`config.mk`:
```
export PLATFORM = asap7
export DESIGN_NAME = keypad_scanner
export DESIGN_NICKNAME = d
export VERILOG_FILES = /design/src/rtl/candy_pkg.sv /design/src/rtl/row_sync.sv /design/src/rtl/keypad_scanner.sv
export SDC_FILE = /design/constraint.sdc
export NUM_CORES = 1
export LEC_CHECK = 0
export BUFFER_PORTS_ARGS = -buffer_cell BUFx2_ASAP7_75t_R
export CAP_MARGIN = 20
export CORE_AREA = 1 1 6.3 10.3
export CORNER = BC
export CTS_BUF_LIST = BUFx2_ASAP7_75t_R
export DETAILED_ROUTE_END_ITERATION = 10
export DIE_AREA = 0 0 7.3 11.3
export PLACE_DENSITY = 0.79
export RECOVER_POWER = 50
export SYNTH_ARGS = -nofsm -noshare
export SYNTH_HDL_FRONTEND = slang
export SYNTH_SLANG_ARGS = --single-unit
export TNS_END_PERCENT = 20
```
`constraint.sdc`:
```
# times in ps, capacitances in fF
create_clock -name clk -period 250 [get_ports clk]
set_input_delay 37.5 -clock clk [delete_from_list [all_inputs] [get_ports clk]]
set_output_delay 37.5 -clock clk [all_outputs]
set_load 5 [all_outputs]
```
`src/rtl/candy_pkg.sv`:
```
// Shared types and key/request encodings for the candy machine front panel
// and controller.
package candy_pkg;

    typedef enum logic [1:0] {
        SCAN,
        DEBOUNCE,
        HOLD
    } kp_state_t;

    localparam logic [3:0] KEY_COIN50  = 4'd0;
    localparam logic [3:0] KEY_COIN100 = 4'd1;
    localparam logic [3:0] KEY_COIN200 = 4'd2;
    localparam logic [3:0] KEY_CANDY   = 4'd3;
    localparam logic [3:0] KEY_CANCEL  = 4'd7;

    localparam logic [1:0] COIN_NONE = 2'b00;
    localparam logic [1:0] COIN_50   = 2'b01;
    localparam logic [1:0] COIN_100  = 2'b10;
    localparam logic [1:0] COIN_200  = 2'b11;

    localparam logic [1:0] BTN_NONE   = 2'b00;
    localparam logic [1:0] BTN_CANDY  = 2'b01;
    localparam logic [1:0] BTN_CANCEL = 2'b10;

    function automatic logic is_one_hot4(input logic [3:0] v);
        return (v != 4'd0) && ((v & (v - 4'd1)) == 4'd0);
    endfunction

    // Callers only pass one-hot values; anything else maps to index 0.
    function automatic logic [1:0] row_index(input logic [3:0] v);
        case (v)
            4'b0010: return 2'd1;
            4'b0100: return 2'd2;
            4'b1000: return 2'd3;
            default: return 2'd0;
        endcase
    endfunction

    function automatic logic [1:0] col_index(input logic [2:0] c);
        case (c)
            3'b010:  return 2'd1;
            3'b100:  return 2'd2;
            default: return 2'd0;
        endcase
    endfunction

    function automatic logic [1:0] coin_of(input logic [3:0] code);
        case (code)
            KEY_COIN50:  return COIN_50;
            KEY_COIN100: return COIN_100;
            KEY_COIN200: return COIN_200;
            default:     return COIN_NONE;
        endcase
    endfunction

    function automatic logic [1:0] btn_of(input logic [3:0] code);
        case (code)
            KEY_CANDY:  return BTN_CANDY;
            KEY_CANCEL: return BTN_CANCEL;
            default:    return BTN_NONE;
        endcase
    endfunction

endpackage

```
`src/rtl/row_sync.sv`:
```
// Two-flop synchronizer bringing the raw keypad rows into the clk domain.
module row_sync #(
    parameter int WIDTH = 4
) (
    input  logic             clk,
    input  logic             reset,
    input  logic [WIDTH-1:0] d,
    output logic [WIDTH-1:0] q
);

    logic [WIDTH-1:0] meta;

    always_ff @(posedge clk or negedge reset) begin
        if (!reset) begin
            meta <= '0;
            q    <= '0;
        end else begin
            meta <= d;
            q    <= meta;
        end
    end

endmodule

```
`src/rtl/keypad_scanner.sv`:
```
// 3x4 keypad scanner: column drive, debounce, multi-key rejection and
// one-shot key events decoded into coin/button request pulses.
module keypad_scanner
    import candy_pkg::*;
#(
    parameter int SCAN_DIV     = 1000,
    parameter int DEBOUNCE_CNT = 4
) (
    input  logic       clk,
    input  logic       reset,
    input  logic [3:0] row_in,
    output logic [2:0] col,
    output logic       key_valid,
    output logic [3:0] key_code,
    output logic [1:0] coin,
    output logic [1:0] btn
);

    localparam int DIV_W = $clog2(SCAN_DIV);
    localparam int DEB_W = $clog2(DEBOUNCE_CNT + 1);

    logic [3:0]       row_s;
    logic [DIV_W-1:0] dwell;
    logic             sample;
    logic [DEB_W-1:0] deb_cnt;
    logic [DEB_W-1:0] deb_next;
    logic             deb_done;
    logic [3:0]       pattern;
    logic [3:0]       code_now;
    kp_state_t        state;

    row_sync #(.WIDTH(4)) u_row_sync (
        .clk   (clk),
        .reset (reset),
        .d     (row_in),
        .q     (row_s)
    );

    assign sample   = (dwell == DIV_W'(SCAN_DIV - 1));
    assign deb_next = deb_cnt + DEB_W'(1);
    assign deb_done = (deb_next == DEB_W'(DEBOUNCE_CNT));
    assign code_now = {col_index(col), row_index(row_s)};

    always_ff @(posedge clk or negedge reset) begin
        if (!reset) begin
            dwell <= '0;
        end else if (sample) begin
            dwell <= '0;
        end else begin
            dwell <= dwell + DIV_W'(1);
        end
    end

    // Everything except the dwell counter only moves on sample edges; the
    // event outputs are forced low every other cycle so they stay one-shot.
    always_ff @(posedge clk or negedge reset) begin
        if (!reset) begin
            state     <= SCAN;
            col       <= 3'b001;
            pattern   <= '0;
            deb_cnt   <= '0;
            key_valid <= 1'b0;
            key_code  <= 4'h0;
            coin      <= COIN_NONE;
            btn       <= BTN_NONE;
        end else begin
            key_valid <= 1'b0;
            coin      <= COIN_NONE;
            btn       <= BTN_NONE;
            if (sample) begin
                case (state)
                    SCAN: begin
                        if (is_one_hot4(row_s)) begin
                            pattern <= row_s;
                            deb_cnt <= DEB_W'(1);
                            state   <= DEBOUNCE;
                        end else begin
                            col <= {col[1:0], col[2]};
                        end
                    end
                    DEBOUNCE: begin
                        if (row_s == pattern) begin
                            if (deb_done) begin
                                key_code  <= code_now;
                                key_valid <= 1'b1;
                                coin      <= coin_of(code_now);
                                btn       <= btn_of(code_now);
                                deb_cnt   <= '0;
                                state     <= HOLD;
                            end else begin
                                deb_cnt <= deb_next;
                            end
                        end else begin
                            deb_cnt <= '0;
                            col     <= {col[1:0], col[2]};
                            state   <= SCAN;
                        end
                    end
                    HOLD: begin
                        if (row_s != 4'd0) begin
                            deb_cnt <= '0;
                        end else if (deb_done) begin
                            deb_cnt <= '0;
                            col     <= {col[1:0], col[2]};
                            state   <= SCAN;
                        end else begin
                            deb_cnt <= deb_next;
                        end
                    end
                    default: begin
                        deb_cnt <= '0;
                        col     <= 3'b001;
                        state   <= SCAN;
                    end
                endcase
            end
        end
    end

endmodule

```
# [After elaboration in Yosys (flattened, before gate mapping)]
# Cells that the tools add are included.
[totals] register_bits=39 inputBits=6 output_inout_bits=12 elab_cells=78
[op_classes] n_addsub=3 eq_ne=20 n_mux=33 bitwise=1 reduce_logical=10
[op_table] cell="$mux 2" count=13
[op_table] cell="$mux 3" count=8
[op_table] cell="$pmux 2 s3" count=3
[op_table] cell="$pmux 3 s3" count=2
[op_table] cell="$eq 4x2->1 const B" count=3
[op_table] cell="$add 10x1->10 const B" count=1
[op_table] cell="$eq 10x10->1 const B" count=1
[op_table] cell="$mux 10" count=1
[op_table] cell="$ne 2x2->1 const B" count=5
[op_table] cell="$reduce_and 5->1" count=2
[op_table] cell="$eq 4x3->1 const B" count=2
[op_table] cell="$logic_not 4->1" count=2
[op_table] cell="$pmux 2 s2" count=2
[op_table] cell="$eq 3x3->1 const B" count=2
[op_table] cell="$and 4x4->4" count=1
[op_table] cell="$eq 4x1->1 const B" count=1
[op_table] cell="$eq 4x4->1" count=1
[op_table] cell="$eq 4x4->1 const B" count=1
[op_table] cell="$mux 1" count=4
[op_table] cell="$reduce_and 4->1" count=1
[op_table] cell="$reduce_bool 4->1" count=1
[op_table] cell="$sub 4x1->4 const B" count=1
[op_table] cell="$add 3x1->3 const B" count=1
[op_table] cell="$eq 3x2->1 const B" count=1
[op_table] cell="other kinds (7)" count=7

# [Logic depth before layout (Yosys ltp)]
# Gate-level depths: netlist (run 1).
[depth] ltp_word=8 depth_mapped=8

# [Modules after synthesis]
# Synthesis (run 1) repeated with hierarchy kept, for this count alone.
[unflattened] cells_unflattened=194 hier_area_um2=29.976
[modules_own_cells] module="keypad_scanner" instances=1 cells_each=177 area_each_um2=26.317
[modules_own_cells] module="row_sync" instances=1 cells_each=17 area_each_um2=3.660

# [Least setup slack after synthesis (run 1)]
# No wires, ideal clock.
[synth_timing] kind="register to register" startpoint="register dwell[0]" endpoint="register coin[1]" setup_ps=14.9 arrival_time_ps=202.8 required_time_ps=235.1 setup_slack_ps=32.3 path_stages_with_launch=8 cell_sequence="DFFASRHQNx1 > OR3x2 > OR5x1 > BUFx6f > NOR2x2 > AND3x4 > BUFx12f > AND4x2"
[synth_via] elab_chain_cells=2
[synth_rtl] item="start: declaration" line_no="keypad_scanner.sv:23" rtl="logic [DIV_W-1:0] dwell;"
[synth_rtl] item="start signal: assignment" line_no="keypad_scanner.sv:50" rtl="dwell <= dwell + DIV_W'(1);"
[synth_rtl] item="$eq 10x10->1" line_no="keypad_scanner.sv:39" rtl="assign sample = (dwell == DIV_W'(SCAN_DIV - 1));"
[synth_rtl] item="$mux 2" line_no="keypad_scanner.sv:70" rtl="if (sample) begin"
[synth_rtl] item="end signal: assignment" line_no="keypad_scanner.sv:86" rtl="coin <= coin_of(code_now);"
[synth_rtl] item="end: declaration" line_no="keypad_scanner.sv:15" rtl="output logic [1:0] coin,"
# Every way passes these cells.
# A chain may end at the register's enable or synchronous reset.

# [Worst setup path in the final report (run 1)]
[layout_timing] startpoint="register dwell[0]" endpoint="register dwell[9]"
[layout_via] elab_chain_cells=2
[layout_rtl] item="$add 10x1->10 / $eq 10x10->1 (equally long branches)" line_no="keypad_scanner.sv:50, keypad_scanner.sv:39"
[layout_rtl] item="$mux 10 *" line_no="keypad_scanner.sv:47" rtl="end else if (sample) begin"
# Every way passes the cells marked *; elsewhere a longest branch is shown, timed or not.

==> impl_results.html, run 1 <==
<table>
<tr><th>Metric</th><th>Value</th></tr>
<tr><th colspan="2">STA</th></tr>
<tr><td>Setup tns final</td><td>0 ps</td></tr>
<tr><td>Ratio of final minimum period to clock period</td><td>0.899</td></tr>
<tr><td>Headroom to the max-slew limit</td><td>0.779</td></tr>
<tr><td>Max-slew violation count</td><td>0</td></tr>
<tr><td>Unrepaired setup endpoints after global routing</td><td>no</td></tr>
<tr><td>Transition at the pin with the smallest max-transition slack</td><td>70.7 ps</td></tr>
<tr><td>Worst Setup Slack, final</td><td>about 25 ps</td></tr>
<tr><td>Final Hold Violating Endpoints</td><td>0</td></tr>
<tr><td>Final Critical Period</td><td>around 220 ps</td></tr>
<tr><td>Clk_skew</td><td>~4 ps</td></tr>
<tr><td>F_max</td><td>about 4.4 GHz</td></tr>
<tr><td>Final setup violation count</td><td>0</td></tr>
<tr><th colspan="2">Min path</th></tr>
<tr><td>Number of cells on the worst hold path</td><td>2</td></tr>
<tr><td>Worst min-delay path category</td><td>primary input to flip-flop</td></tr>
<tr><th colspan="2">Clocking</th></tr>
<tr><td>Number of setup buffers added after CTS</td><td>0</td></tr>
<tr><td>Buffers from clock root to sink, at most</td><td>2</td></tr>
<tr><td>Clock root buffer</td><td>BUFx2_ASAP7_75t_R</td></tr>
<tr><td>Clock Sinks</td><td>39</td></tr>
<tr><td>Clock transition at the registers of the reported paths</td><td>29 ps</td></tr>
<tr><td>Number of buffers created by CTS</td><td>5</td></tr>
<tr><td>Level count of the clock H-tree</td><td>2</td></tr>
<tr><td>Clock tree from TritonCTS</td><td>built</td></tr>
<tr><td>Clock latency reported for the late side of the worst-skew pair</td><td>roughly 40 ps</td></tr>
<tr><th colspan="2">Floorplanning</th></tr>
<tr><td>Core Footprint</td><td>48.1 um^2</td></tr>
<tr><td>DIE AREA</td><td>82.5 um^2</td></tr>
<tr><td>Die Span X</td><td>7.30 um</td></tr>
<tr><td>Ports</td><td>18</td></tr>
<tr><td>Cell row count</td><td>34</td></tr>
<tr><td>Vertical die dimension</td><td>~11 um</td></tr>
<tr><td>Effective utilization at floorplan</td><td>0.573</td></tr>
<tr><th colspan="2">Layout</th></tr>
<tr><td>Net count of the finished layout</td><td>240</td></tr>
<tr><td>Top library cells by usage in the layout, fill and taps aside</td><td>39 x DFFASRHQNx1_ASAP7_75t_R, 39 x TIEHIx1_ASAP7_75t_R, 28 x BUFx2_ASAP7_75t_R</td></tr>
<tr><td>Diode insertion count for antenna repair</td><td>0</td></tr>
<tr><td>Fraction of final layout cells sized beyond drive strength 1</td><td>0.306</td></tr>
<tr><td>Area Growth Syn to Fin</td><td>19.7%</td></tr>
<tr><th colspan="2">GRT</th></tr>
<tr><td>Global route overflow</td><td>0</td></tr>
<tr><td>GRT Util Overall</td><td>0.0608</td></tr>
<tr><td>Largest net degree at the start of global routing</td><td>24</td></tr>
<tr><td>Wire length of the first global-routing pass</td><td>641 um</td></tr>
<tr><td>Vias in the first global route</td><td>about 1600</td></tr>
<tr><th colspan="2">Detailed routing</th></tr>
<tr><td>Number of violations reported at the end of detailed-routing iteration 0</td><td>29</td></tr>
<tr><td>Via count</td><td>roughly 1600</td></tr>
<tr><td>M4 WL post-DR</td><td>25 um</td></tr>
<tr><td>Routed M3 length</td><td>around 220 um</td></tr>
<tr><td>DRC errors left</td><td>0</td></tr>
<tr><td>Remaining antenna violation count</td><td>0</td></tr>
<tr><td>WL per Instance</td><td>between 1 and 1.5 um</td></tr>
<tr><td>1st-pass router iterations</td><td>3</td></tr>
<tr><td>M2 wire length</td><td>~120 um</td></tr>
<tr><td>Routed WL</td><td>roughly 370 um</td></tr>
<tr><td>Vias per inst</td><td>about 5.3</td></tr>
<tr><th colspan="2">Flow run</th></tr>
<tr><td>Number of max-cap violations</td><td>0</td></tr>
<tr><th colspan="2">Synthesis</th></tr>
<tr><td>Flops &amp; latches, synth</td><td>39</td></tr>
<tr><td>Count of cell types in the netlist</td><td>34</td></tr>
<tr><td>Post-synthesis sequential area ratio</td><td>0.537</td></tr>
<tr><td>Synthesis warning total</td><td>1</td></tr>
<tr><td>Post-synthesis instance total</td><td>170</td></tr>
<tr><td>Cell area after synthesis</td><td>between 20 and 30 um^2</td></tr>
<tr><td>Avg Synthesized Cell Area</td><td>approximately 0.16 um^2</td></tr>
<tr><th colspan="2">Worst setup path</th></tr>
<tr><td>CP Data Required Time</td><td>roughly 280 ps</td></tr>
<tr><td>Worst setup SP type</td><td>flip-flop</td></tr>
<tr><td>Largest delay contributor family on the critical path</td><td>simple AND/OR/NAND/NOR gates</td></tr>
<tr><td>Master of the slowest instance on the critical path</td><td>DFFASRHQNx1_ASAP7_75t_R</td></tr>
<tr><td>Arrival time worst endpoint</td><td>about 250 ps</td></tr>
<tr><td>Worst path depth</td><td>6</td></tr>
<tr><td>CP Capture Type</td><td>flip-flop</td></tr>
<tr><td>Cell-by-cell listing of the critical path</td><td>OR3x2 &gt; OR2x4 &gt; OR3x1 &gt; OR2x2 &gt; XOR2x2 &gt; AND2x2</td></tr>
<tr><td>Type of the worst setup path</td><td>flip-flop to flip-flop</td></tr>
<tr><td>R2R depth</td><td>6</td></tr>
<tr><td>Crit path buffers/inverters</td><td>0</td></tr>
<tr><td>Max FO, Critical Path</td><td>5</td></tr>
<tr><td>Slowest Stage Delay on Critical Path</td><td>~56 ps</td></tr>
<tr><th colspan="2">Placed design</th></tr>
<tr><td>Total half-perimeter wirelength after legalization and detailed placement</td><td>between 300 and 400 um</td></tr>
<tr><td>Number of input and output port buffers inserted</td><td>17</td></tr>
<tr><td>Placement-stage worst setup slack</td><td>around 31 ps</td></tr>
<tr><td>Placer Congestion</td><td>0.515</td></tr>
<tr><th colspan="2">Status</th></tr>
<tr><td>Run status</td><td>finished, final reports clean</td></tr>
<tr><th colspan="2">Power and ir drop</th></tr>
<tr><td>Pwr dens</td><td>9060 nW/um^2</td></tr>
<tr><td>Highest ir drop seen on vdd</td><td>approximately 0.0037 V</td></tr>
<tr><td>Leak</td><td>0.0153 uW</td></tr>
</table>
[per-stage QoR]
step / hold slack (ps) / utilization / area [um^2] / total power [uW] / cells
5_1_grt: 2.01 / 0.686 / 33.0 / 308 / 303
6_report: 4.70 / 0.686 / 33.0 / 299 / 303
4_1_cts: 3.80 / 0.686 / 33.0 / 300 / 303
2_1_floorplan: 11.7 / - / 29.2 / 173 / 208
3_3_place_gp: 30.9 / 0.665 / 32.0 / 179 / 290
3_5_place_dp: 31.1 / 0.665 / 32.0 / 179 / 290
[cell families (layout without fill, tap and decap cells)]
logic type / Yosys count / after routing / share of synthesized area
and+or+nand+nor: 56 / 56 / 0.199
xor gates and xnor gates: 10 / 10 / 0.0582
buffers and inverters: 31 / 58 / 0.0672
AOI/OAI and AO/OA: 33 / 33 / 0.137
DFF: 39 / 39 / 0.537
other: 1 / 39 / 0.00159
[registers in the layout (all words and copies together), names as in the netlist]
register,flops
pattern,4
col,3
key_code,4
coin,2
btn,2
key_valid,1
deb_cnt,3
u_row_sync.meta,4
u_row_sync.q,4
dwell,10
state,2
[layout make-up]
cell class	count	area, um^2
clock inverters	3	0.277
fillers	252	15.1
multi-input cells	99	10.9
flip-flops and latches	39	14.8
tie cells	39	1.71
well taps	68	1.98
repair buffers	26	1.94
clock buffers	5	0.365
inverters	24	1.05
[metal layers]
metal / track usage / share of wire
M2: 0.105 / 0.32
M3: 0.143 / 0.58
M4: 0.0215 / 0.067
M5: 0.0239 / 0.030
M6: 0 / 0
M7: 0 / 0
[timing repair]
action	4_1_cts	5_1_grt
hold buffers	5	0
resized for setup	0	0
hold endpoints to repair	11	0
[synthesized netlist by cell type, drive strengths merged]
master / number / area, um^2
AND2: 10 / 0.875
AND3: 14 / 1.46
AND4: 2 / 0.219
AO21: 8 / 0.700
AO22: 1 / 0.131
AO221: 1 / 0.146
AO32: 1 / 0.117
AOI21: 5 / 0.583
AOI211: 2 / 0.350
AOI22: 1 / 0.146
BUF: 7 / 0.802
DFFASRHQN: 39 / 14.8
INV: 24 / 1.05
NAND2: 12 / 1.05
NAND3: 2 / 0.321
NOR2: 7 / 0.671
OA21: 4 / 0.408
OA211: 6 / 0.700
OA22: 1 / 0.146
OAI21: 3 / 0.350
OR2: 2 / 0.204
OR3: 5 / 0.452
OR5: 2 / 0.233
TIEHI: 1 / 0.0437
XNOR2: 1 / 0.160
XOR2: 9 / 1.44
[where the power goes]
group | switching, uW | internal, uW | leakage, uW
Sequential | 3.43 | 146 | 0.00414
Combinational | 16.1 | 10.7 | 0.0108
Clock | 86.0 | 36.1 | 0.000429
[worst reg2reg max path, stage by stage, from the launching register on]
cell and delay [ps]:
DFFASRHQNx1_ASAP7_75t_R 56, OR3x2_ASAP7_75t_R 35, OR2x4_ASAP7_75t_R 28, OR3x1_ASAP7_75t_R 32
OR2x2_ASAP7_75t_R 24, XOR2x2_ASAP7_75t_R 24, AND2x2_ASAP7_75t_R 14
[final timing paths]
path | start | end | slack, ps
worst max-delay path | dwell[0]$_DFF_PN0_ | dwell[9]$_DFF_PN0_ | 25
worst min-delay path | row_in[3] | u_row_sync.meta[3]$_DFF_PN0_ | 5
worst max register to register | dwell[0]$_DFF_PN0_ | dwell[9]$_DFF_PN0_ | 25
worst min register to register | u_row_sync.meta[1]$_DFF_PN0_ | u_row_sync.q[1]$_DFF_PN0_ | 32
max in group asynchronous | reset | dwell[1]$_DFF_PN0_ | 176
min in group asynchronous | reset | coin[0]$_DFF_PN0_ | 10
Power figures use the tool's default switching activity.
==> inputs of run 2 (changes only) <==
--- a/config.mk
+++ b/config.mk
@@ -10,10 +10,12 @@
 export CORE_AREA = 1 1 6.3 10.3
 export CORNER = BC
 export CTS_BUF_LIST = BUFx2_ASAP7_75t_R
+export CTS_CLUSTER_SIZE = 30
 export DETAILED_ROUTE_END_ITERATION = 10
 export DIE_AREA = 0 0 7.3 11.3
 export PLACE_DENSITY = 0.79
 export RECOVER_POWER = 50
+export SETUP_SLACK_MARGIN = 50.0
 export SYNTH_ARGS = -nofsm -noshare
 export SYNTH_HDL_FRONTEND = slang
 export SYNTH_SLANG_ARGS = --single-unit
==> impl_results.html, run 2 (same netlist as run 1, synthesis figures left out) <==
<table>
<tr><th>Metric</th><th>Value</th></tr>
<tr><th colspan="2">STA</th></tr>
<tr><td>Final setup violation count</td><td>0</td></tr>
<tr><td>Transition at the pin with the smallest max-transition slack</td><td>82.3 ps</td></tr>
<tr><td>Ratio of final minimum period to clock period</td><td>0.814</td></tr>
<tr><td>Final Critical Period</td><td>around 200 ps</td></tr>
<tr><td>Unrepaired setup endpoints after global routing</td><td>yes</td></tr>
<tr><td>Hold slack</td><td>between 0.7 and 0.8 ps</td></tr>
<tr><td>F_max</td><td>just under 5 GHz</td></tr>
<tr><td>Setup tns final</td><td>0 ps</td></tr>
<tr><td>Clk_skew</td><td>between 4 and 5 ps</td></tr>
<tr><td>Max-slew violation count</td><td>0</td></tr>
<tr><td>Final Hold Violating Endpoints</td><td>0</td></tr>
<tr><td>Headroom to the max-slew limit</td><td>0.743</td></tr>
<tr><th colspan="2">Power and ir drop</th></tr>
<tr><td>Post-layout total power</td><td>between 300 and 400 uW</td></tr>
<tr><td>Leak</td><td>between 0.015 and 0.02 uW</td></tr>
<tr><td>Highest ir drop seen on vdd</td><td>0.00520 V</td></tr>
<tr><td>Pwr dens</td><td>8900 nW/um^2</td></tr>
<tr><th colspan="2">Floorplanning</th></tr>
<tr><td>DIE AREA</td><td>between 80 and 90 um^2</td></tr>
<tr><td>Effective utilization at floorplan</td><td>0.573</td></tr>
<tr><td>Ports</td><td>18</td></tr>
<tr><td>Vertical die dimension</td><td>11.3 um</td></tr>
<tr><td>Die Span X</td><td>about 7.3 um</td></tr>
<tr><td>Cell row count</td><td>34</td></tr>
<tr><td>Core Footprint</td><td>just under 50 um^2</td></tr>
<tr><th colspan="2">Worst setup path</th></tr>
<tr><td>Largest delay contributor family on the critical path</td><td>compound AO/OA/AOI/OAI gates</td></tr>
<tr><td>Master of the slowest instance on the critical path</td><td>DFFASRHQNx1_ASAP7_75t_R</td></tr>
<tr><td>Cell-by-cell listing of the critical path</td><td>OA211x2 &gt; OA211x2 &gt; AND3x4 &gt; NAND2x1 &gt; OA21x2</td></tr>
<tr><td>Crit-path most repeated cell</td><td>OA211x2_ASAP7_75t_R</td></tr>
<tr><td>Crit path buffers/inverters</td><td>0</td></tr>
<tr><td>Max FO, Critical Path</td><td>13</td></tr>
<tr><td>Type of the worst setup path</td><td>flip-flop to flip-flop</td></tr>
<tr><td>CP Data Required Time</td><td>~280 ps</td></tr>
<tr><td>Slowest Stage Delay on Critical Path</td><td>about 61 ps</td></tr>
<tr><td>CP Capture Type</td><td>flip-flop</td></tr>
<tr><td>Arrival time worst endpoint</td><td>around 230 ps</td></tr>
<tr><td>Worst setup SP type</td><td>flip-flop</td></tr>
<tr><th colspan="2">Placed design</th></tr>
<tr><td>Total half-perimeter wirelength after legalization and detailed placement</td><td>a little over 300 um</td></tr>
<tr><td>Number of input and output port buffers inserted</td><td>17</td></tr>
<tr><td>Placer Congestion</td><td>a little over 0.5</td></tr>
<tr><th colspan="2">Detailed routing</th></tr>
<tr><td>Vias per inst</td><td>5.37</td></tr>
<tr><td>Number of violations reported at the end of detailed-routing iteration 0</td><td>43</td></tr>
<tr><td>Routed WL</td><td>between 400 and 500 um</td></tr>
<tr><td>M2 wire length</td><td>around 130 um</td></tr>
<tr><td>Via count</td><td>1702</td></tr>
<tr><td>Routed M3 length</td><td>247 um</td></tr>
<tr><td>Remaining antenna violation count</td><td>0</td></tr>
<tr><td>M4 WL post-DR</td><td>~34 um</td></tr>
<tr><td>WL per Instance</td><td>between 1 and 1.5 um</td></tr>
<tr><td>DRC errors left</td><td>0</td></tr>
<tr><td>1st-pass router iterations</td><td>2</td></tr>
<tr><th colspan="2">Layout</th></tr>
<tr><td>Flip-flop count of the largest register after layout</td><td>10</td></tr>
<tr><td>Fraction of final layout cells sized beyond drive strength 1</td><td>0.349</td></tr>
<tr><td>Net count of the finished layout</td><td>about 250</td></tr>
<tr><td>Area Growth Syn to Fin</td><td>24.9%</td></tr>
<tr><td>Fill cells</td><td>between 200 and 250</td></tr>
<tr><td>Top library cells by usage in the layout, fill and taps aside</td><td>39 x DFFASRHQNx1_ASAP7_75t_R, 39 x TIEHIx1_ASAP7_75t_R, 27 x BUFx2_ASAP7_75t_R</td></tr>
<tr><td>Biggest register</td><td>dwell</td></tr>
<tr><td>Diode insertion count for antenna repair</td><td>0</td></tr>
<tr><th colspan="2">Clocking</th></tr>
<tr><td>Buffers from clock root to sink, at most</td><td>2</td></tr>
<tr><td>Clock tree from TritonCTS</td><td>built</td></tr>
<tr><td>Clock Sinks</td><td>39</td></tr>
<tr><td>Clock transition at the registers of the reported paths</td><td>30 ps</td></tr>
<tr><td>Clock root buffer</td><td>BUFx2_ASAP7_75t_R</td></tr>
<tr><td>Number of buffers created by CTS</td><td>5</td></tr>
<tr><td>Level count of the clock H-tree</td><td>2</td></tr>
<tr><td>Clock latency reported for the late side of the worst-skew pair</td><td>~40 ps</td></tr>
<tr><th colspan="2">GRT</th></tr>
<tr><td>Global route overflow</td><td>0</td></tr>
<tr><td>Wire length of the first global-routing pass</td><td>roughly 710 um</td></tr>
<tr><td>GRT Util Overall</td><td>0.0691</td></tr>
<tr><td>Vias in the first global route</td><td>1702</td></tr>
<tr><td>Largest net degree at the start of global routing</td><td>25</td></tr>
<tr><th colspan="2">Flow run</th></tr>
<tr><td>Number of max-cap violations</td><td>0</td></tr>
<tr><th colspan="2">Status</th></tr>
<tr><td>Run status</td><td>finished, final reports clean</td></tr>
<tr><th colspan="2">Min path</th></tr>
<tr><td>Worst min-delay path category</td><td>primary input to asynchronous set/reset pin</td></tr>
</table>
run 2: final cells by class:
cell class | count | area, um^2 | share of cell area
Clock buffer | 5 | 0.365 | 0.0106
Clock inverter | 3 | 0.292 | 0.00847
Inverter | 24 | 1.05 | 0.0305
Multi-Input combinational cell | 99 | 10.9 | 0.318
Sequential cell | 39 | 14.8 | 0.430
Tap cell | 68 | 1.98 | 0.0576
Tie cell | 39 | 1.71 | 0.0496
Timing Repair Buffer | 40 | 3.30 | 0.0958
run 2: worst paths after layout:
check / slack [ps] / endpoint / cells after the start / start
setup / recovery: 47 / key_code[0]$_DFFE_PN0P_ / 5 / state[1]$_DFFE_PN0P_
hold / removal: 0.7 / key_code[0]$_DFFE_PN0P_ / 1 / reset
setup reg to reg: 47 / key_code[0]$_DFFE_PN0P_ / 5 / state[1]$_DFFE_PN0P_
hold reg to reg: 31 / u_row_sync.q[1]$_DFF_PN0_ / 1 / u_row_sync.meta[1]$_DFF_PN0_
max in group asynchronous: 187 / deb_cnt[2]$_DFFE_PN0P_ / 2 / reset
min in group clk: 4 / u_row_sync.meta[0]$_DFF_PN0_ / 2 / row_in[0]
run 2: worst reg2reg max path: cells and delay by family (launching register included):
kind / cells / stage delay (ps)
simple gates: 2 / 46
compound gates: 3 / 85
flops: 1 / 61
run 2: report_power, final:
part	leakage [uW]	internal, uW	switching (uW)
clock	0.000446	37.3	88.6
sequential	0.00414	146	1.71
combinational	0.0127	13.7	18.7
run 2: through the flow:
step	instances	worst slack [ps]	util	instance area, um^2
5_1_grt	317	39.9	0.716	34.4
2_1_floorplan	208	35.8	-	29.2
3_5_place_dp	290	31.2	0.665	32.0
6_report	317	46.5	0.716	34.4
4_1_cts	317	47.2	0.715	34.4
3_3_place_gp	290	35.5	0.665	32.0
run 2: repair_timing:
item                                    4_1_cts  5_1_grt
resized for setup                             2        1
setup buffers                                15        0
endpoints found under the setup margin       19       13
hold buffers                                  4        0
hold endpoints to repair                      4        0
pin swaps                                     5        0
run 2: routing by layer:
metal  vias to the layer above  global-route usage  share of wire
M6                           0                   0              0
M3                          75               0.162           0.59
M2                         942               0.125           0.30
M4                          12              0.0220          0.081
M5                           0              0.0234          0.022
M7                           -                   0              0
M1                         673                   -              -
==> inputs of run 3 (changes only) <==
--- a/config.mk
+++ b/config.mk
@@ -5,15 +5,16 @@
 export SDC_FILE = /design/constraint.sdc
 export NUM_CORES = 1
 export LEC_CHECK = 0
+export ABC_AREA = 1
 export BUFFER_PORTS_ARGS = -buffer_cell BUFx2_ASAP7_75t_R
 export CAP_MARGIN = 20
-export CORE_AREA = 1 1 6.3 10.3
+export CORE_AREA = 1 1 6.9 11.4
 export CORNER = BC
 export CTS_BUF_LIST = BUFx2_ASAP7_75t_R
 export CTS_CLUSTER_SIZE = 30
 export DETAILED_ROUTE_END_ITERATION = 10
-export DIE_AREA = 0 0 7.3 11.3
-export PLACE_DENSITY = 0.79
+export DIE_AREA = 0 0 7.9 12.4
+export PLACE_DENSITY = 0.78
 export RECOVER_POWER = 50
 export SETUP_SLACK_MARGIN = 50.0
 export SYNTH_ARGS = -nofsm -noshare
==> constraint.sdc (replaced) <==
# times in ps, capacitances in fF
create_clock -name clk -period 180 [get_ports clk]
set_input_delay 27 -clock clk [delete_from_list [all_inputs] [get_ports clk]]
set_output_delay 27 -clock clk [all_outputs]
set_load 5 [all_outputs]
==> impl_results.html, run 3 <==
<table>
<tr><th>Metric</th><th>Value</th></tr>
<tr><th colspan="2">Placed design</th></tr>
<tr><td>Placement Cell Area</td><td>roughly 39 um^2</td></tr>
<tr><td>Number of input and output port buffers inserted</td><td>17</td></tr>
<tr><td>Total half-perimeter wirelength after legalization and detailed placement</td><td>~410 um</td></tr>
<tr><td>Placer Congestion</td><td>0.543</td></tr>
<tr><td>Number of placed cells counting well taps</td><td>370</td></tr>
<tr><th colspan="2">STA</th></tr>
<tr><td>Final setup violation count</td><td>9</td></tr>
<tr><td>Max-slew violation count</td><td>0</td></tr>
<tr><td>Unrepaired setup endpoints after global routing</td><td>yes</td></tr>
<tr><td>Setup tns final</td><td>-11.2 ps</td></tr>
<tr><td>Ratio of final minimum period to clock period</td><td>1.01</td></tr>
<tr><td>Worst Setup Slack, final</td><td>-2.40 ps</td></tr>
<tr><td>Clk_skew</td><td>between 4 and 5 ps</td></tr>
<tr><td>Final Hold Violating Endpoints</td><td>0</td></tr>
<tr><td>Transition at the pin with the smallest max-transition slack</td><td>around 86 ps</td></tr>
<tr><td>F_max</td><td>about 5.5 GHz</td></tr>
<tr><td>Headroom to the max-slew limit</td><td>0.731</td></tr>
<tr><td>Final Critical Period</td><td>~180 ps</td></tr>
<tr><th colspan="2">Synthesis</th></tr>
<tr><td>Ys flop type</td><td>DFFASRHQNx1_ASAP7_75t_R</td></tr>
<tr><td>Post-synthesis sequential area ratio</td><td>0.457</td></tr>
<tr><td>Top post-synthesis cells by count</td><td>39 x DFFASRHQNx1_ASAP7_75t_R, 37 x INVx1_ASAP7_75t_R, 25 x NAND2x1_ASAP7_75t_R</td></tr>
<tr><td>Avg Synthesized Cell Area</td><td>0.148 um^2</td></tr>
<tr><td>Synth async-reset ratio</td><td>1.00</td></tr>
<tr><td>Post-synthesis instance total</td><td>218</td></tr>
<tr><td>Proportion of netlist area held by the largest area contributor</td><td>0.457</td></tr>
<tr><td>Top area cells in the synthesized netlist</td><td>DFFASRHQNx1_ASAP7_75t_R 46%, NAND2x1_ASAP7_75t_R 6.8%, NOR2x1_ASAP7_75t_R 5.9%</td></tr>
<tr><td>Synthesis warning total</td><td>1</td></tr>
<tr><td>Cell area after synthesis</td><td>32.4 um^2</td></tr>
<tr><td>Count of cell types in the netlist</td><td>25</td></tr>
<tr><td>Flops &amp; latches, synth</td><td>39</td></tr>
<tr><td>Most common cell in the netlist</td><td>DFFASRHQNx1_ASAP7_75t_R</td></tr>
<tr><td>Post-synth top area cell</td><td>DFFASRHQNx1_ASAP7_75t_R</td></tr>
<tr><th colspan="2">Worst setup path</th></tr>
<tr><td>CP Capture Type</td><td>flip-flop</td></tr>
<tr><td>Max FO, Critical Path</td><td>7</td></tr>
<tr><td>Largest delay contributor family on the critical path</td><td>simple AND/OR/NAND/NOR gates</td></tr>
<tr><td>Master of the slowest instance on the critical path</td><td>DFFASRHQNx1_ASAP7_75t_R</td></tr>
<tr><td>Slowest Stage Delay on Critical Path</td><td>slightly below 60 ps</td></tr>
<tr><td>Crit path buffers/inverters</td><td>1</td></tr>
<tr><td>Type of the worst setup path</td><td>flip-flop to flip-flop</td></tr>
<tr><td>Worst setup SP type</td><td>flip-flop</td></tr>
<tr><td>CP Data Required Time</td><td>207 ps</td></tr>
<tr><td>Cell-by-cell listing of the critical path</td><td>BUFx6f &gt; NOR2x2 &gt; NOR2x1 &gt; OAI21x1 &gt; NOR2x2 &gt; NOR2x2 &gt; NAND3x1 &gt; NAND2x1</td></tr>
<tr><td>Crit-path most repeated cell</td><td>NOR2x2_ASAP7_75t_R</td></tr>
<tr><td>Arrival time worst endpoint</td><td>around 210 ps</td></tr>
<tr><th colspan="2">Detailed routing</th></tr>
<tr><td>DRC errors left</td><td>0</td></tr>
<tr><td>M2 wire length</td><td>around 140 um</td></tr>
<tr><td>WL per Instance</td><td>1.29 um</td></tr>
<tr><td>1st-pass router iterations</td><td>2</td></tr>
<tr><td>Vias per inst</td><td>approximately 5.1</td></tr>
<tr><td>Routed WL</td><td>between 500 and 600 um</td></tr>
<tr><td>Routed M3 length</td><td>328 um</td></tr>
<tr><td>Via count</td><td>~2000</td></tr>
<tr><td>M4 WL post-DR</td><td>about 25 um</td></tr>
<tr><td>Remaining antenna violation count</td><td>0</td></tr>
<tr><td>Number of violations reported at the end of detailed-routing iteration 0</td><td>15</td></tr>
<tr><th colspan="2">Clocking</th></tr>
<tr><td>Level count of the clock H-tree</td><td>2</td></tr>
<tr><td>Buffers from clock root to sink, at most</td><td>2</td></tr>
<tr><td>Clock Sinks</td><td>39</td></tr>
<tr><td>Number of buffers created by CTS</td><td>5</td></tr>
<tr><td>Clock tree from TritonCTS</td><td>built</td></tr>
<tr><td>Clock root buffer</td><td>BUFx2_ASAP7_75t_R</td></tr>
<tr><td>Clock latency reported for the late side of the worst-skew pair</td><td>about 42 ps</td></tr>
<tr><td>Clock transition at the registers of the reported paths</td><td>between 30 and 40 ps</td></tr>
<tr><th colspan="2">Layout</th></tr>
<tr><td>Area Growth Syn to Fin</td><td>31.2%</td></tr>
<tr><td>Final cell utilization of the core</td><td>0.710</td></tr>
<tr><td>Non-filler instance count after layout</td><td>398</td></tr>
<tr><td>Fraction of final layout cells sized beyond drive strength 1</td><td>0.363</td></tr>
<tr><td>Flip-flop count of the largest register after layout</td><td>10</td></tr>
<tr><td>Diode insertion count for antenna repair</td><td>0</td></tr>
<tr><td>Biggest register</td><td>dwell</td></tr>
<tr><td>Net count of the finished layout</td><td>327</td></tr>
<tr><td>Top library cells by usage in the layout, fill and taps aside</td><td>39 x DFFASRHQNx1_ASAP7_75t_R, 39 x TIEHIx1_ASAP7_75t_R, 37 x BUFx3_ASAP7_75t_R</td></tr>
<tr><td>Total non-filler cell area in the finished layout</td><td>between 40 and 50 um^2</td></tr>
<tr><th colspan="2">Min path</th></tr>
<tr><td>Worst min-delay path category</td><td>primary input to flip-flop</td></tr>
<tr><th colspan="2">Floorplanning</th></tr>
<tr><td>Die Span X</td><td>between 7 and 8 um</td></tr>
<tr><td>Effective utilization at floorplan</td><td>0.541</td></tr>
<tr><td>Vertical die dimension</td><td>12.4 um</td></tr>
<tr><td>Core Footprint</td><td>approximately 60 um^2</td></tr>
<tr><td>DIE AREA</td><td>about 98 um^2</td></tr>
<tr><td>Ports</td><td>18</td></tr>
<tr><td>Cell row count</td><td>38</td></tr>
<tr><th colspan="2">Status</th></tr>
<tr><td>Failing checks</td><td>negative setup slack</td></tr>
<tr><td>Run status</td><td>finished, violations left</td></tr>
<tr><th colspan="2">Power and ir drop</th></tr>
<tr><td>Post-layout total power</td><td>about 440 uW</td></tr>
<tr><td>Leak</td><td>~0.023 uW</td></tr>
<tr><td>Pwr dens</td><td>10300 nW/um^2</td></tr>
<tr><td>Highest ir drop seen on vdd</td><td>0.00710 V</td></tr>
<tr><th colspan="2">GRT</th></tr>
<tr><td>Largest net degree at the start of global routing</td><td>27</td></tr>
<tr><td>Vias in the first global route</td><td>2085</td></tr>
<tr><td>Wire length of the first global-routing pass</td><td>880 um</td></tr>
<tr><td>Global route overflow</td><td>0</td></tr>
<tr><td>GRT Util Overall</td><td>0.0728</td></tr>
<tr><th colspan="2">Flow run</th></tr>
<tr><td>Number of max-cap violations</td><td>0</td></tr>
</table>
[run 3: metal layers]
layer | part of all wire | GRT usage
M5 | 0.033 | 0.0271
M4 | 0.049 | 0.0207
M6 | 0 | 0
M3 | 0.64 | 0.188
M2 | 0.28 | 0.112
M7 | 0 | 0
[run 3: logic make-up after synthesis]
logic type                synth area share
AOI/OAI and AO/OA                    0.132
DFF                                  0.457
other                              0.00135
and+or+nand+nor                      0.306
xor gates and xnor gates            0.0401
buffers and inverters               0.0635
[run 3: cell type report]
class                      instances  area (um^2)
inverter                          40         1.91
tie                               39         1.71
tap                               76         2.22
timing repair buffer              59         5.32
clock inverter                     3        0.277
multi-input combinational        137         15.9
fill                             321         17.4
sequential                        39         14.8
clock buffer                       5        0.365
[run 3: final timing paths]
| check | slack [ps] | depth (start not counted) | start | end |
|---|---|---|---|---|
| worst max-delay path | -2 | 8 | u_row_sync.q[1]$_DFF_PN0_ | col[0]$_DFFE_PN1P_ |
| worst min-delay path | 4 | 3 | row_in[1] | u_row_sync.meta[1]$_DFF_PN0_ |
| worst max register to register | -2 | 8 | u_row_sync.q[1]$_DFF_PN0_ | col[0]$_DFFE_PN1P_ |
| worst min register to register | 31 | 1 | u_row_sync.meta[1]$_DFF_PN0_ | u_row_sync.q[1]$_DFF_PN0_ |
| max in group asynchronous | 113 | 3 | reset | u_row_sync.q[1]$_DFF_PN0_ |
| min in group asynchronous | 4 | 2 | reset | dwell[8]$_DFF_PN0_ |
[run 3: metrics by stage]
step / hold slack (ps) / setup slack [ps]
finish: 4.32 / -2.40
global placement: 28.0 / 0.787
floorplan: 1.21 / -10.8
detailed placement: 28.1 / -2.32
CTS: 3.49 / -1.94
global route: 1.76 / -8.29
[run 3: power by group]
group	leakage (uW)	switching (uW)	internal [uW]	total, uW
logic	0.0182	35.4	22.7	58.1
clock network	0.000429	124	50.3	174
registers	0.00414	2.46	203	205
total	0.0228	162	276	437
[run 3: what timing repair did]
item | CTS | global route
hold buffers | 9 | 0
pin swaps | 24 | 10
gates resized for setup | 31 | 2
endpoints found under the hold margin | 28 | 0
setup endpoints to repair | 40 | 40
setup buffers | 10 | 1
[run 3: tightest hold or removal path, delay by kind of cell]
kind | cells | cell delay (ps)
buf+inv | 3 | 34
